===== config.mk =====
export PLATFORM = ihp-sg13g2
export DESIGN_NAME = one_of_n_arbiter
export DESIGN_NICKNAME = d
export VERILOG_FILES = /design/src/rtl/one_of_n_arbiter_pkg.sv /design/src/rtl/one_of_n_arbiter_rr_pick_3.sv /design/src/rtl/one_of_n_arbiter.sv
export SDC_FILE = /design/constraint.sdc
export NUM_CORES = 1
export LEC_CHECK = 0
export BUFFER_PORTS_ARGS = -buffer_cell sg13g2_buf_2
export CAP_MARGIN = 20
export CORE_AREA = 18 18 81 84
export DETAILED_ROUTE_END_ITERATION = 7
export DIE_AREA = 0 0 99 102
export GPL_ROUTABILITY_DRIVEN = 0
export HOLD_SLACK_MARGIN = 0.12
export PLACE_DENSITY = 0.39
export SYNTH_ARGS = -nofsm -noshare
export SYNTH_HDL_FRONTEND = slang
export SYNTH_SLANG_ARGS = --single-unit

===== constraint.sdc =====
create_clock -name clk -period 2 [get_ports clk]
set_clock_uncertainty 0.15 [all_clocks]
set_input_delay 0.2 -clock clk [delete_from_list [all_inputs] [get_ports clk]]
set_output_delay 0.2 -clock clk [all_outputs]
set_load 0.01 [all_outputs]

===== src/rtl/one_of_n_arbiter_pkg.sv =====
// Shared types and constants for the 3-way packet-locking arbiter.
package one_of_n_pkg;

    localparam int unsigned NUM_REQ = 3;
    localparam int unsigned SEL_W   = 2;
    localparam int unsigned CNT_W   = 8;

    localparam logic [SEL_W-1:0] SEL_NULL = 2'd3;

    typedef enum logic {
        IDLE   = 1'b0,
        LOCKED = 1'b1
    } state_t;

    // Next index in the 0,1,2 rotation; out-of-range inputs wrap to 0.
    function automatic logic [SEL_W-1:0] inc_mod3(input logic [SEL_W-1:0] idx);
        return (idx >= 2'd2) ? 2'd0 : SEL_W'(idx + 2'd1);
    endfunction

endpackage


===== src/rtl/one_of_n_arbiter_rr_pick_3.sv =====
// Combinational rotating-priority picker: first valid requester starting at rr_ptr.
module rr_pick_3
    import one_of_n_pkg::*;
(
    input  logic [NUM_REQ-1:0] req_val,
    input  logic [SEL_W-1:0]   rr_ptr,
    output logic               found,
    output logic [SEL_W-1:0]   index
);

    logic [SEL_W-1:0] cand;

    always_comb begin
        found = 1'b0;
        index = '0;
        cand  = (rr_ptr >= SEL_W'(NUM_REQ)) ? '0 : rr_ptr;
        for (int unsigned i = 0; i < NUM_REQ; i++) begin
            if (!found && req_val[cand]) begin
                found = 1'b1;
                index = cand;
            end
            cand = inc_mod3(cand);
        end
    end

endmodule


===== src/rtl/one_of_n_arbiter.sv =====
// Packet-locking round-robin arbiter for three requesters into one downstream mux.
// Optional per-grant beat limit with forced release: define ONE_OF_N_ARB_TIMEOUT_EN.
module one_of_n_arbiter
    import one_of_n_pkg::*;
#(
    parameter int unsigned MAX_HOLD = 16
) (
    input  logic               clk,
    input  logic               rst,
    input  logic [NUM_REQ-1:0] req_val,
    input  logic [NUM_REQ-1:0] req_last,
    output logic [NUM_REQ-1:0] req_rdy,
    input  logic               out_rdy,
    output logic               out_val,
    output logic [SEL_W-1:0]   sel,
    output logic [NUM_REQ-1:0] grant,
    output logic               preempt
);

    if (MAX_HOLD < 2 || MAX_HOLD > 255) begin : g_bad_max_hold
        $error("one_of_n_arbiter: MAX_HOLD must be in 2..255");
    end

    state_t           state, state_nx;
    logic [SEL_W-1:0] owner, owner_nx;
    logic [SEL_W-1:0] rr_ptr, rr_ptr_nx;
    logic             pick_found;
    logic [SEL_W-1:0] pick_idx;
    logic             xfer;
    logic             last_beat;
    logic             hold_hit;
    logic             release_now;

    rr_pick_3 u_pick (
        .req_val (req_val),
        .rr_ptr  (rr_ptr),
        .found   (pick_found),
        .index   (pick_idx)
    );

    // Outputs decode the registered owner, qualified by this cycle's handshake inputs.
    always_comb begin
        sel     = SEL_NULL;
        grant   = '0;
        out_val = 1'b0;
        req_rdy = '0;
        if (state == LOCKED) begin
            sel            = owner;
            grant[owner]   = 1'b1;
            out_val        = req_val[owner];
            req_rdy[owner] = out_rdy;
        end
    end

    assign xfer        = out_val && out_rdy;
    assign last_beat   = req_last[owner];
    assign release_now = xfer && (last_beat || hold_hit);

`ifdef ONE_OF_N_ARB_TIMEOUT_EN
    localparam logic [CNT_W-1:0] HOLD_LIMIT = CNT_W'(MAX_HOLD);

    logic [CNT_W-1:0] beat_cnt, beat_cnt_nx;
    logic             preempt_nx;

    assign hold_hit = (CNT_W'(beat_cnt + CNT_W'(1)) == HOLD_LIMIT);

    // Counter only runs while locked, so every new grant starts from zero.
    always_comb begin
        beat_cnt_nx = beat_cnt;
        preempt_nx  = 1'b0;
        if (state != LOCKED) begin
            beat_cnt_nx = '0;
        end else if (xfer) begin
            beat_cnt_nx = release_now ? '0 : CNT_W'(beat_cnt + CNT_W'(1));
            preempt_nx  = hold_hit && !last_beat;
        end
    end

    always_ff @(posedge clk) begin
        if (rst) begin
            beat_cnt <= '0;
            preempt  <= 1'b0;
        end else begin
            beat_cnt <= beat_cnt_nx;
            preempt  <= preempt_nx;
        end
    end
`else
    assign hold_hit = 1'b0;
    assign preempt  = 1'b0;
`endif

    always_comb begin
        state_nx  = state;
        owner_nx  = owner;
        rr_ptr_nx = rr_ptr;
        case (state)
            IDLE: begin
                if (pick_found) begin
                    state_nx = LOCKED;
                    owner_nx = pick_idx;
                end
            end
            LOCKED: begin
                if (release_now) begin
                    state_nx  = IDLE;
                    rr_ptr_nx = inc_mod3(owner);
                end
            end
            default: state_nx = IDLE;
        endcase
    end

    always_ff @(posedge clk) begin
        if (rst) begin
            state  <= IDLE;
            owner  <= '0;
            rr_ptr <= '0;
        end else begin
            state  <= state_nx;
            owner  <= owner_nx;
            rr_ptr <= rr_ptr_nx;
        end
    end

endmodule


===== ihp-sg13g2_excerpts/config.mk =====
# From ihp-sg13g2/config.mk (excerpt)
# The design's config.mk overrides what is set with ?=.
export DONT_USE_CELLS += \
sg13g2_lgcp_1 \
sg13g2_sighold \
sg13g2_slgcp_1 \
sg13g2_dfrbp_2
export IO_PLACER_V ?= Metal2
export IO_PLACER_H ?= Metal3
export MIN_ROUTING_LAYER    ?= Metal2
export MAX_ROUTING_LAYER    ?= Metal5

===== ihp-sg13g2_excerpts/tech.lef =====
# From ihp-sg13g2/lef/sg13g2_tech.lef (excerpt)
LAYER Metal1
  TYPE ROUTING ;
  DIRECTION HORIZONTAL ;
  PITCH 0.42 ;
  WIDTH 0.16 ;
END Metal1
LAYER Metal2
  TYPE ROUTING ;
  DIRECTION VERTICAL ;
  PITCH 0.48 ;
  WIDTH 0.20 ;
END Metal2
LAYER Metal3
  TYPE ROUTING ;
  DIRECTION HORIZONTAL ;
  PITCH 0.42 ;
  WIDTH 0.20 ;
END Metal3
LAYER Metal4
  TYPE ROUTING ;
  DIRECTION VERTICAL ;
  PITCH 0.48 ;
  WIDTH 0.20 ;
END Metal4
LAYER Metal5
  TYPE ROUTING ;
  DIRECTION HORIZONTAL ;
  PITCH 0.42 ;
  WIDTH 0.20 ;
END Metal5
# From ihp-sg13g2/lef/sg13g2_stdcell.lef (excerpt)
SITE CoreSite
  CLASS CORE ;
  SIZE 0.48 BY 3.78 ;
END CoreSite

===== ihp-sg13g2_excerpts/setRC.tcl =====
# From ihp-sg13g2/setRC.tcl (excerpt)
# Resistance in kohm and capacitance in pF, per um of wire. Final timing uses extracted values instead.
set_layer_rc -layer Metal2 -resistance 2.53519E-03 -capacitance 1.69121E-04
set_layer_rc -layer Metal3 -resistance 1.54329E-03 -capacitance 1.82832E-04
set_layer_rc -layer Metal4 -resistance 6.31424E-04 -capacitance 1.66454E-04
set_layer_rc -layer Metal5 -resistance 6.84051E-04 -capacitance 8.57431E-05
set_wire_rc -signal -resistance 2.07259E-03 -capacitance 1.73072E-04
set_wire_rc -clock -resistance 2.48603E-03 -capacitance 1.44812E-04

===== ihp-sg13g2_excerpts/cells.lib =====
/* An excerpt, not the whole library; the values are those that the flow read. It holds, for a
   selection of cell families, the type with the most instances after synthesis of the first run.
   Some cells of the worst setup path after synthesis of the first run are included. Delay tables
   are given for some arcs of that path. Everything else is left out. */
/* ihp-sg13g2/lib/sg13g2_stdcell_typ_1p20V_25C.lib */
library (sg13g2_stdcell_typ_1p20V_25C) {
  delay_model : table_lookup;
  capacitive_load_unit (1,pf);
  leakage_power_unit : "1pW";
  time_unit : "1ns";
  voltage_unit : "1V";
  input_threshold_pct_fall : 50;
  input_threshold_pct_rise : 50;
  nom_temperature : 25;
  nom_voltage : 1.2;
  output_threshold_pct_fall : 50;
  output_threshold_pct_rise : 50;
  slew_lower_threshold_pct_fall : 20;
  slew_lower_threshold_pct_rise : 20;
  slew_upper_threshold_pct_fall : 80;
  slew_upper_threshold_pct_rise : 80;
  operating_conditions (sg13g2_stdcell_typ_1p20V_25C) {
    process : 1;
    temperature : 25;
    voltage : 1.2;
  }
  lu_table_template (TIMING_DELAY_7x7ds1) {
    variable_1 : input_net_transition;
    variable_2 : total_output_net_capacitance;
  }
  cell (sg13g2_dfrbpq_1) {
    area : 48.9888;
    cell_leakage_power : 510.516;
    pin (Q) {
      direction : "output";
      function : "IQ";
      timing () {
        related_pin : "CLK";
        timing_sense : non_unate;
        timing_type : rising_edge;
        cell_fall (TIMING_DELAY_7x7ds1) {
          index_1 ("0.0186, 0.0966, 0.174, 0.3294, 0.6408, 1.263, 2.5074");
          index_2 ("0.001, 0.0234, 0.039, 0.0648, 0.108, 0.18, 0.3");
          values ( \
            "0.154285, 0.209118, 0.243731, 0.300859, 0.396453, 0.555453, 0.820278", \
            "0.191894, 0.246853, 0.281603, 0.338701, 0.434144, 0.593605, 0.857955", \
            "0.217177, 0.272107, 0.306819, 0.363899, 0.459339, 0.618299, 0.883161", \
            "0.253708, 0.308658, 0.343414, 0.400468, 0.495945, 0.654813, 0.919667", \
            "0.304544, 0.359502, 0.394272, 0.451322, 0.546755, 0.705678, 0.97054", \
            "0.373717, 0.428682, 0.463415, 0.520528, 0.615938, 0.774976, 1.03977", \
            "0.460282, 0.51517, 0.549932, 0.607023, 0.702482, 0.861511, 1.12629" \
          );
        }
      }
    }
    pin (CLK) {
      direction : "input";
      capacitance : 0.00276968;
    }
    pin (D) {
      direction : "input";
      capacitance : 0.00141962;
    }
    pin (RESET_B) {
      direction : "input";
      capacitance : 0.00508666;
    }
    ff (IQ,IQN) {
      clear : "RESET_B'";
      clocked_on : "CLK";
      next_state : "D";
    }
  }
  cell (sg13g2_mux2_1) {
    area : 18.144;
    cell_leakage_power : 246.339;
    pin (X) {
      direction : "output";
      function : "(!S*A0)+(S*A1)";
      timing () {
        related_pin : "A0";
        timing_sense : positive_unate;
        timing_type : combinational;
        cell_rise (TIMING_DELAY_7x7ds1) {
          index_1 ("0.0186, 0.0966, 0.174, 0.3294, 0.6408, 1.263, 2.5074");
          index_2 ("0.001, 0.0234, 0.039, 0.0648, 0.108, 0.18, 0.3");
          values ( \
            "0.0777625, 0.147273, 0.190965, 0.26268, 0.382368, 0.581847, 0.913768", \
            "0.112718, 0.182556, 0.226343, 0.298075, 0.417865, 0.617136, 0.948978", \
            "0.136505, 0.207222, 0.25115, 0.32316, 0.442973, 0.642231, 0.974335", \
            "0.170835, 0.242963, 0.286643, 0.35909, 0.479003, 0.678387, 1.01013", \
            "0.218396, 0.296652, 0.339802, 0.411553, 0.53116, 0.730301, 1.06282", \
            "0.278558, 0.370748, 0.41202, 0.483438, 0.602774, 0.802315, 1.13396", \
            "0.350312, 0.463567, 0.511556, 0.583101, 0.703297, 0.902573, 1.23461" \
          );
        }
      }
    }
    pin (A0) {
      direction : "input";
      capacitance : 0.00278055;
    }
    pin (A1) {
      direction : "input";
      capacitance : 0.00288461;
    }
    pin (S) {
      direction : "input";
      capacitance : 0.00505031;
    }
  }
  cell (sg13g2_nor2b_1) {
    area : 9.072;
    cell_leakage_power : 130.258;
    pin (Y) {
      direction : "output";
      function : "!(A+!B_N)";
    }
    pin (A) {
      direction : "input";
      capacitance : 0.00292348;
    }
    pin (B_N) {
      direction : "input";
      capacitance : 0.00226593;
    }
  }
}

# Cells and area after synthesis of the first run, for the excerpt's cell types
synth_cells_by_type:
  columns: ["cell_type", "count", "total_area_um2"]
  rows:
  - ["nor2b_1", 7, 63.5]
  - ["dfrbpq_1", 5, 244.9]
  - ["mux2_1", 5, 90.7]
  - ["other types (15)", 34, 315.7]
  - ["all cells", 51, 714.9]

# Slew, load and delay along the worst setup path after synthesis of the first run
# OpenSTA, ideal clock, no wires.
synth_path_start:
  path_kind: "reg2reg"
  launch_clock_arrival_ns: 0.0000
synth_path_arcs:
  columns: ["cell_type", "arc", "edges", "input_slew_ns", "fanout", "load_cap_pF", "arc_delay_ns"]
  rows:
  - ["dfrbpq_1", "CLK to Q", "rise to fall", 0.0000, 1, 0.0084, 0.1635]
  - ["buf_8", "A to X", "fall to fall", 0.0358, 8, 0.0277, 0.0807]
  - ["mux2_2", "S to X", "fall to rise", 0.0265, 1, 0.0028, 0.1341]
  - ["mux2_1", "A0 to X", "rise to rise", 0.0282, 1, 0.0026, 0.0869]
  - ["and4_2", "D to X", "rise to rise", 0.0312, 3, 0.0132, 0.1990]
  - ["mux2_1", "S to X", "rise to fall", 0.0625, 1, 0.0014, 0.1587]
synth_path_end:
  t_arrival_ns: 0.8228
  t_required_ns: 1.7282
  slack_ns: 0.9054

==> metrics.md, run 1 <==
| Metric | Value |
|---|---|
| Total GRT Usage | 2.61% |
| Critical path arrival | 0.89 ns |
| Comb pwr share | 17.3% |
| Synth unique cells | 18 |
| Min-Delay Path Class | input pin to register |
| CTS max path bufs | 2 |
| Hold Path End | owner[1] |
| CTS resizes | 0 |
| CP max FO | 8 |
| Initial core utilization | 17.8% |
| First-pass GRT wire length | 2690 µm |
| CTS tree | done |
| Synth Register Bits | 5 |
| Critical path capture point type | primary output |
| Row count | 17 |
| R2R Setup Slk | 0.80 ns |
| DR vias/cell | 4.97 |
| Overflow after GRT | 0 |
| Setup slack after layout | 0.763 ns |
| Yosys warnings | 1 |
| Detailed Route WL | 1640 µm |
| Metal3 wire len | 901 µm |
| DRT iter0 DRCs | 24 |
| Clk Latency, worst-skew pair | 0.14 ns |
| Area growth, synth to finish | 30.5% |
| Sw Ratio | 19.6% |
| Peak supply drop | 0.959 mV |
| Buffers on Ports | 17 |
| Via count | 378 |
| Core Area | 4010 µm² |
| FMAX | 808 MHz |
| Post-synthesis cell count | 51 |
| DRC violations left | 0 |
| Setup violators final | 0 |
| Die W | 99 µm |
| Sw power | 0.0000472 W |
| CTS H-tree lvls | 1 |
| Status | finished, final reports clean |
| Routed Antenna Nets | 0 |
| CP Launch Type | register |
| Worst-Margin Slew | 0.159 ns |
| Initial antenna violation count | 0 |
| Hold Crit Start | req_val[2] |
| Sequential share of the synthesized area | 34.3% |
| Pwr per Cell Area | 258 nW/µm² |
| Antenna Cells | 0 |
| Dpl ws | 0.846 ns |
| HPWL after DPL | 1410 µm |
| Seq pwr share | 60.0% |
| I/O pins | 19 |
| Die area | 10100 µm² |
| Period utilization | 61.9% |
| Die Y | 102 µm |
| Hold-critical path depth | 4 |
| Cts hold-fix bufs | 2 |
| R2r worst-path depth | 5 |
| Internal power | 0.000193 W |
| Max Slew Vio Count | 0 |
| Lkg Pwr | 194 nW |
| Ratio of cells with drive above 1 in the final layout | 28.9% |
| Root Buffer | buf_2 |
| DRT Pass-1 Iters | 4 |
| Well tap count | 0 |
| Max-fanout violation count | 0 |
| Layout Nets | 86 |
| Number of max-cap violations | 0 |
| Reg2reg start | rr_ptr[0] |
| CP Data Required Time | 1.65 ns |
| Reg2reg end | owner[0] |
| Drt wl/cell | 21.6 µm |
| Total CTS buffers | 3 |
| Setup_tns | 0 ns |
| Num Clock Sinks | 5 |
| Syn_area_per_cell | 14.0 µm² |
| Clock transition at the registers of the reported paths | 0.03 ns |
| Metal4 routed WL | 0 µm |
| Final Core Density | 23.3% |
| Clk pwr share | 22.7% |
| Largest net degree at the start of global routing | 9 |
| Vias in the first global route | 423 |
| Power Total | 0.000241 W |
| Synthesized area | 715 µm² |
| Worst Setup Path Type | register to primary output |
| Min Tclk post-route | 1.24 ns |
| RSZ-0062 raised after global routing | false |
| Final hold vios | 0 |
| DRT Metal2 WL | 739 µm |
| Setup bufs post-CTS | 0 |
| Slew headroom | 93.7% |
==> state kept, by name (all words and copies together) (netlist names) <==
| name | cells |
|---|---|
| owner | 2 |
| rr_ptr | 2 |
| state | 1 |
==> metal layers <==
| metal | share of wire, % | GRT usage [%] | up-vias |
|---|---|---|---|
| Metal1 | - | - | 215 |
| Metal2 | 45 | 5.31 | 163 |
| Metal3 | 55 | 5.09 | 0 |
| Metal4 | 0 | 0 | 0 |
| Metal5 | 0 | 0 | - |
==> stage by stage <==
step,std cells,hold WS [ns],instance area [µm²]
after floorplan,55,0.103,744
after global placement,70,0.233,867
after detailed placement,70,0.231,867
after CTS,76,0.193,933
after global routing,76,0.221,933
final,76,0.193,933
==> cell families after synthesis <==
family                 share of synthesized area [%]
other                                           2.03
muxes                                           15.5
AOI/OAI and AO/OA                               8.88
buffers and inverters                           6.60
DFF                                             34.3
and+or+nand+nor                                 32.7
==> cell usage after synthesis <==
cell      number  share of area (%)
and4_2         1                2.3
nor2b_1        7                8.9
nand2_1        2                2.0
mux2_1         5                 13
nand2b_1       2                2.5
buf_8          1                3.3
mux2_2         1                2.8
nor3_1         4                5.1
buf_1          1                1.0
tiehi          1                1.0
tielo          1                1.0
nor2_1         4                4.1
a21oi_1        3                3.8
inv_1          3                2.3
o21ai_1        4                5.1
nand4_1        1                1.5
and2_1         5                6.3
dfrbpq_1       5                 34
==> worst max path at each step <==
| stage | from | end | slack [ns] | cells past startpoint |
|---|---|---|---|---|
| 3_3_place_gp | req_val[0] | rr_ptr[0] | 0.87 | 5 |
| 6_report | owner[0] | out_val | 0.76 | 4 |
| 4_1_cts | owner[0] | out_val | 0.75 | 4 |
| 3_5_place_dp | owner[0] | rr_ptr[0] | 0.85 | 4 |
| 5_1_grt | owner[0] | out_val | 0.67 | 4 |
| 2_1_floorplan | owner[0] | rr_ptr[0] | 0.91 | 5 |
==> cells in the final DEF (no fill, tap or decap) <==
cell and count:
dfrbpq_1 5, dlygate4sd3_1 2, tiehi 5, nand2b_1 2, nor3_1 4, o21ai_1 4, and2_1 5, nand4_1 1
tielo 1, nand2_1 2, and4_2 1, mux2_2 1, a21oi_1 3, nor2_1 4, mux2_1 5, inv_1 4
buf_2 20, nor2b_1 7
==> area by class of cell <==
cell class	count	area (µm²)
clock buffer	3	27.2
inverter	3	16.3
sequential	5	245
timing repair buffer	19	187
clock inverter	1	5.44
tie	6	43.5
fill	297	3080
multi-input combinational	39	408
==> critical path, cell delays in order, from the launching register on <==
cell and delay [ns]:
dfrbpq_1 0.27, mux2_1 0.20, mux2_1 0.12, and2_1 0.08
buf_2 0.08
==> power by group through the flow <==
stage / clock, W / sequential (W) / combinational, W
global placement: 0 / 0.000146 / 0.0000405
CTS: 0.0000564 / 0.000145 / 0.0000419
finish: 0.0000547 / 0.000144 / 0.0000417
floorplan: 0 / 0.000144 / 0.0000253
detailed placement: 0 / 0.000146 / 0.0000395
global route: 0.0000638 / 0.000145 / 0.0000469
Note: power is estimated with default switching activity, not from simulation.
==> inputs of run 2 (changes only) <==
--- a/config.mk
+++ b/config.mk
@@ -12,7 +12,7 @@
 export DIE_AREA = 0 0 99 102
 export GPL_ROUTABILITY_DRIVEN = 0
 export HOLD_SLACK_MARGIN = 0.12
-export PLACE_DENSITY = 0.39
+export PLACE_DENSITY = 0.41
 export SYNTH_ARGS = -nofsm -noshare
 export SYNTH_HDL_FRONTEND = slang
 export SYNTH_SLANG_ARGS = --single-unit
==> constraint.sdc (replaced) <==
create_clock -name clk -period 1 [get_ports clk]
set_clock_uncertainty 0.15 [all_clocks]
set_input_delay 0.1 -clock clk [delete_from_list [all_inputs] [get_ports clk]]
set_output_delay 0.1 -clock clk [all_outputs]
set_load 0.01 [all_outputs]
==> run 2 against run 1 <==
  * Sequential share of layout area shrank 3.7 points
  * Setup slack lost 0.91 ns
  * Global-route usage grew 0.052 points
  * Power grew 120%
  * Sequential cell count is the same
  * Via count grew 11%
  * The run now ends with setup timing unresolved
  * Critical path type is now register to register
  * Die area is the same
  * Utilization grew 4.3 points
  * Clock-buffer cell count is the same
  * Sequential power grew 99%
  * First-iteration DRC count shrank 13%
  * Combinational power grew to 2.6 times the previous value
==> metrics.md, run 2 (synthesized netlist as in run 1, its figures left out) <==
| Metric | Value |
|---|---|
| Failing checks | setup timing |
| RSZ-0062 raised after global routing | true |
| Clock transition at the registers of the reported paths | 0.05 ns (+0.02 ns) |
| Max-fanout violation count | 0 (unchanged) |
| Overflow after GRT | 0 (unchanged) |
| Hold-critical path depth | 5 (+1) |
| Crit path from | owner[0] |
| Placed cell areas | 933 µm² (+7.5%) |
| CTS H-tree lvls | 1 (unchanged) |
| Min-Delay Path Class | input pin to register |
| Reg2reg end | rr_ptr[0] |
| Period utilization | 115% |
| Die area | 10100 µm² (unchanged) |
| Critical path capture point type | register |
| CP max-delay cell | dfrbpq_2 |
| Most common cell after layout, fill and taps aside | buf_2 |
| Final instance area | 1100 µm² (+18%) |
| Root Buffer | buf_2 |
| CP Data Required Time | 0.88 ns (-0.77 ns) |
| Total CTS buffers | 3 (unchanged) |
| Worst-Margin Slew | 0.153 ns (-0.00563 ns) |
| Layout Nets | 101 (+17%) |
| CP max FO | 5 (-3) |
| Min Tclk post-route | 1.15 ns |
| First-pass GRT wire length | 2750 µm (+2.2%) |
| Largest net degree at the start of global routing | 8 (-1) |
| Peak supply drop | 2.51 mV (+160%) |
| Routed Antenna Nets | 0 (unchanged) |
| Initial core utilization | 17.8% (unchanged) |
| Clk pwr share | 24.2% (+1.5 points) |
| Detailed Route WL | 1830 µm (+12%) |
| Max Slew Vio Count | 0 (unchanged) |
| Initial antenna violation count | 0 (unchanged) |
| Buffers on Ports | 17 (unchanged) |
| DRT Pass-1 Iters | 2 (-2) |
| Worst Setup Path Type | register to register |
| Setup violators final | 7 (+7) |
| CP max stage delay | 0.21 ns (-0.06 ns) |
| Total GRT Usage | 2.66% (+0.052 points) |
| Via count | 421 (+11%) |
| Lkg Pwr | 184 nW (-5.0%) |
| Setup slack after layout | -0.151 ns (-0.914 ns) |
| WHS | 0.148 ns (-0.0444 ns) |
| Ratio of cells with drive above 1 in the final layout | 37.4% (+8.4 points) |
| DRT iter0 DRCs | 21 (-13%) |
| Well tap count | 0 (unchanged) |
| Num Clock Sinks | 5 (unchanged) |
| Crit path to | rr_ptr[0] |
| Area growth, synth to finish | 54.3% |
| Critical path arrival | 1.03 ns (+0.14 ns) |
| Clk Latency, worst-skew pair | 0.16 ns (+0.02 ns) |
| Sw Ratio | 22.8% (+3.3 points) |
| CP Launch Type | register |
| Comb pwr share | 20.9% (+3.6 points) |
| Crit-path cells | buf_1 -> mux2_2 -> mux2_1 -> and4_2 -> mux2_1 |
| Internal power | 0.000402 W (+110%) |
| Core Area | 4010 µm² (unchanged) |
| FMAX | 869 MHz |
| Slew headroom | 93.9% (+0.22 points) |
| Reg2reg start | owner[0] |
| Antenna Cells | 0 (unchanged) |
| Die Y | 102 µm (unchanged) |
| Number of fillers in the final layout | 291 (-2.0%) |
| R2R Setup Slk | -0.15 ns (-0.95 ns) |
| Final hold vios | 0 (unchanged) |
| DRC violations left | 0 (unchanged) |
| R2r worst-path depth | 5 (unchanged) |
| Status | finished, violations left |
| DR vias/cell | 4.63 (-7.0%) |
| CTS max path bufs | 2 (unchanged) |
| CTS tree | done |
| Sw power | 0.000119 W (+150%) |
| Pwr per Cell Area | 472 nW/µm² (+83%) |
| Row count | 17 (unchanged) |
| Die W | 99 µm (unchanged) |
| Number of max-cap violations | 0 (unchanged) |
| Seq pwr share | 54.9% (-5.1 points) |
| I/O pins | 19 (unchanged) |
| Drt wl/cell | 20.1 µm (-6.9%) |
| Most used cell, CP | mux2_1 |
| Vias in the first global route | 456 (+7.8%) |
| Largest regs | owner: 2 flops, rr_ptr: 2 flops, state: 1 flops |
| HPWL after DPL | 1450 µm (+3.3%) |
| Commonest cells after routing, fill and taps aside | 21 x buf_2, 13 x buf_1, 7 x nor2b_1 |
-- run 2: worst min path at each step --
stage	startpoint	end
5_1_grt	out_rdy	rr_ptr[1]
6_report	req_val[2]	owner[1]
2_1_floorplan	rst	owner[0]
3_5_place_dp	rst	owner[1]
4_1_cts	req_val[2]	owner[1]
3_3_place_gp	rst	owner[1]
-- run 2: cell type report --
class | count | area (µm²) | area share [%]
flip-flops and latches | 5 | 249 | 22.5
inverters | 3 | 30.8 | 2.80
repair buffers | 34 | 314 | 28.5
tie cells | 6 | 43.5 | 3.95
multi-input cells | 39 | 434 | 39.3
clock buffers | 3 | 27.2 | 2.47
clock inverters | 1 | 5.44 | 0.493
-- run 2: timing repair --
action,in CTS,in global routing
resized for setup,6,9
pin swaps,1,2
setup buffers,1,6
hold endpoints to repair,5,0
endpoints found under the setup margin,11,12
hold buffers,2,0
-- run 2: metrics by stage --
step | cells | utilization, % | TNS (ns) | power [W] | setup slack (ns)
floorplan | 55 | - | -0.187 | 0.000338 | -0.0937
global placement | 79 | 23.3 | -0.166 | 0.000380 | -0.0719
detailed placement | 79 | 23.3 | -0.250 | 0.000380 | -0.107
CTS | 86 | 25.6 | -0.933 | 0.000513 | -0.148
global route | 91 | 27.5 | -1.12 | 0.000551 | -0.186
finish | 91 | 27.5 | -0.658 | 0.000521 | -0.151
-- run 2: layer usage --
metal,vias to the layer above,wire length [µm],global-route usage (%)
Metal4,0,0,0
Metal3,0,932,5.09
Metal1,246,-,-
Metal2,175,897,5.55
Metal5,-,0,0
-- run 2: worst max-delay path: cells and delay by family (launching register included) --
kind | cells | cell delay [ns]
DFF | 1 | 0.21
and+or+nand+nor | 1 | 0.20
buffers and inverters | 1 | 0.08
muxes | 3 | 0.39
-- run 2: power by group through the flow --
stage	sequential (W)	clock, W	combinational [W]
3_5_place_dp	0.000288	0	0.0000912
6_report	0.000286	0.000126	0.000109
5_1_grt	0.000287	0.000145	0.000120
4_1_cts	0.000286	0.000128	0.0000996
2_1_floorplan	0.000287	0	0.0000505
3_3_place_gp	0.000288	0	0.0000920
==> inputs of run 3 (changes only) <==
--- a/config.mk
+++ b/config.mk
@@ -13,6 +13,7 @@
 export GPL_ROUTABILITY_DRIVEN = 0
 export HOLD_SLACK_MARGIN = 0.12
 export PLACE_DENSITY = 0.41
+export REMOVE_ABC_BUFFERS = 1
 export SYNTH_ARGS = -nofsm -noshare
 export SYNTH_HDL_FRONTEND = slang
 export SYNTH_SLANG_ARGS = --single-unit
==> run 3 against run 2 <==
  * The run still ends with setup timing unresolved
  * Combinational power barely moved
  * First-iteration DRC count grew 100%
  * Clock-buffer cell count unchanged
  * Largest cell class unchanged
  * Highest routed layer is now Metal4
==> metrics.md, run 3 (synthesized netlist as in run 1, its figures left out) <==
| Metric | Value |
|---|---|
| RSZ-0062 raised after global routing | true |
| Worst-Margin Slew | 0.141 ns (-0.0121 ns) |
| Buffers on Ports | 17 (unchanged) |
| Worst Setup Path Type | register to register |
| Routed Antenna Nets | 0 (unchanged) |
| Multi-input logic area | 430 µm² (-0.84%) |
| Total GRT Usage | 2.62% (-0.042 points) |
| Clock transition at the registers of the reported paths | 0.04 ns (about the same) |
| DRT Metal2 WL | 851 µm (-5.1%) |
| Min-Delay Path Class | input pin to register |
| Largest net degree at the start of global routing | 8 (unchanged) |
| Well tap count | 0 (unchanged) |
| DRT iter0 DRCs | 43 (+100%) |
| CP max-delay cell | and4_2 |
| Period utilization | 114% (-1.1 points) |
| Crit-path cells | buf_1 -> mux2_2 -> mux2_1 -> and4_2 -> mux2_1 |
| CTS max path bufs | 2 (unchanged) |
| Status | finished, violations left |
| Seq pwr share | 56.1% (+1.2 points) |
| Die Y | 102 µm (unchanged) |
| CP Data Required Time | 0.88 ns (about the same) |
| Vias in the first global route | 456 (unchanged) |
| Initial antenna violation count | 0 (unchanged) |
| Detailed Route WL | 1790 µm (-2.3%) |
| Sequential Area | 249 µm² (unchanged) |
| Internal power | 0.000404 W (+0.57%) |
| Sw Ratio | 21.0% (-1.8 points) |
| Antenna Cells | 0 (unchanged) |
| Ratio of cells with drive above 1 in the final layout | 39.3% (+2.0 points) |
| Setup slack after layout | -0.140 ns (+0.0105 ns) |
| Overflow after GRT | 0 (unchanged) |
| Most common cell after layout, fill and taps aside | buf_2 |
| Failing checks | setup timing |
| FMAX | 877 MHz (+0.92%) |
| Pwr per Cell Area | 465 nW/µm² (-1.4%) |
| Slew headroom | 94.4% (+0.48 points) |
| Min Tclk post-route | 1.14 ns (-0.0105 ns) |
| Clk Latency, worst-skew pair | 0.14 ns (-0.02 ns) |
| Clk pwr share | 22.5% (-1.7 points) |
| CTS tree | done |
| Most used cell, CP | mux2_1 |
| HPWL after DPL | 1480 µm (+1.6%) |
| Metal3 wire len | 910 µm (-2.4%) |
| Lkg Pwr | 185 nW (+0.43%) |
| CP max stage delay | 0.21 ns (about the same) |
| Root Buffer | buf_2 |
| Area growth, synth to finish | 53.8% |
| Max-fanout violation count | 0 (unchanged) |
| Number of fillers in the final layout | 294 (+1.0%) |
| Power Total | 0.000512 W (-1.8%) |
| Core Area | 4010 µm² (unchanged) |
| Post-Layout Cell Count | 89 (-2.2%) |
| Final hold vios | 0 (unchanged) |
| I/O pins | 19 (unchanged) |
| Critical path arrival | 1.02 ns (about the same) |
| CP Launch Type | register |
| Initial core utilization | 17.8% (unchanged) |
| Row count | 17 (unchanged) |
| DR vias/cell | 4.94 (+6.9%) |
| Placed cells | 80 (+1.3%) |
| Sw power | 0.000108 W (-9.6%) |
| Num Clock Sinks | 5 (unchanged) |
| Setup_tns | -0.626 ns (+0.0320 ns) |
| Layout Nets | 99 (-2.0%) |
| Setup violators final | 7 (unchanged) |
| Metal4 routed WL | 26 µm (+26 µm) |
| Via count | 440 (+4.5%) |
| CP max FO | 5 (unchanged) |
| CTS H-tree lvls | 1 (unchanged) |
| Die area | 10100 µm² (unchanged) |
| Peak supply drop | 3.35 mV (+33%) |
| Max Slew Vio Count | 0 (unchanged) |
| WHS | 0.146 ns (-0.00250 ns) |
| Comb pwr share | 21.4% (+0.5 points) |
| DRC violations left | 0 (unchanged) |
| Total CTS buffers | 3 (unchanged) |
| Number of max-cap violations | 0 (unchanged) |
| Die W | 99 µm (unchanged) |
| Commonest cells after routing, fill and taps aside | 22 x buf_2, 9 x buf_1, 7 x nor2b_1 |
| Critical path capture point type | register |
| First-pass GRT wire length | 2720 µm (-1.1%) |
| Drt wl/cell | 20.1 µm (about the same) |
| DRT Pass-1 Iters | 4 (+2) |
| Largest regs | owner: 2 flops, rr_ptr: 2 flops, state: 1 flops |
==> run 3: changes by cell type in the layout (fill, tap and decap cells not counted) <==
cell,previous run,this run
inv_4,0,2
buf_8,1,2
inv_8,1,0
nor2_1,1,2
inv_2,1,0
nor2_2,3,2
buf_1,13,9
buf_2,21,22
==> run 3: area by class of cell <==
class	count	share of cell area, %
Multi-Input combinational cell	39	39.1
Timing Repair Buffer	32	28.9
Sequential cell	5	22.6
Tie cell	6	3.96
Clock buffer	3	2.48
Inverter	3	2.48
Clock inverter	1	0.495
==> run 3: stage by stage <==
| step | instance area [µm²] | util [%] | setup slack, ns |
|---|---|---|---|
| after CTS | 1060 | 26.3 | -0.142 |
| after floorplan | 713 | - | -0.0883 |
| after global placement | 942 | 23.5 | -0.0867 |
| final | 1100 | 27.4 | -0.140 |
| after detailed placement | 942 | 23.5 | -0.121 |
| after global routing | 1100 | 27.4 | -0.187 |
==> run 3: metal layers <==
metal / up-vias / share of wire, % / GRT usage (%)
Metal5: - / 0 / 0
Metal4: 0 / 1.5 / 0
Metal3: 6 / 51 / 4.91
Metal2: 191 / 48 / 5.59
Metal1: 243 / - / -
==> run 3: what timing repair did <==
item / in CTS / in global routing
pin swaps: 0 / 1
gates resized for setup: 9 / 7
endpoints found under the hold margin: 5 / 0
hold buffers: 2 / 0
setup buffers: 1 / 2
endpoints found under the setup margin: 11 / 12
==> run 3: worst paths after layout <==
path / from / to / slack [ns] / depth (start not counted)
setup / recovery: owner[0] / rr_ptr[1] / -0.14 / 5
hold / removal: out_rdy / rr_ptr[0] / 0.15 / 3
setup reg to reg: owner[0] / rr_ptr[1] / -0.14 / 5
hold reg to reg: rr_ptr[1] / owner[0] / 0.26 / 3
==> run 3: power by group through the flow <==
stage | clock, W | sequential, W | combinational, W
finish | 0.000115 | 0.000287 | 0.000109
global route | 0.000135 | 0.000288 | 0.000119
CTS | 0.000120 | 0.000286 | 0.000105
detailed placement | 0 | 0.000289 | 0.0000914
global placement | 0 | 0.000288 | 0.0000930
floorplan | 0 | 0.000289 | 0.0000439
==> run 3: worst max-delay path, delay by kind of cell, from the launching register on <==
kind	cells	cell delay [ns]
multiplexers	3	0.39
flip-flops	1	0.20
buffers and inverters	1	0.08
AND/OR/NAND/NOR	1	0.21
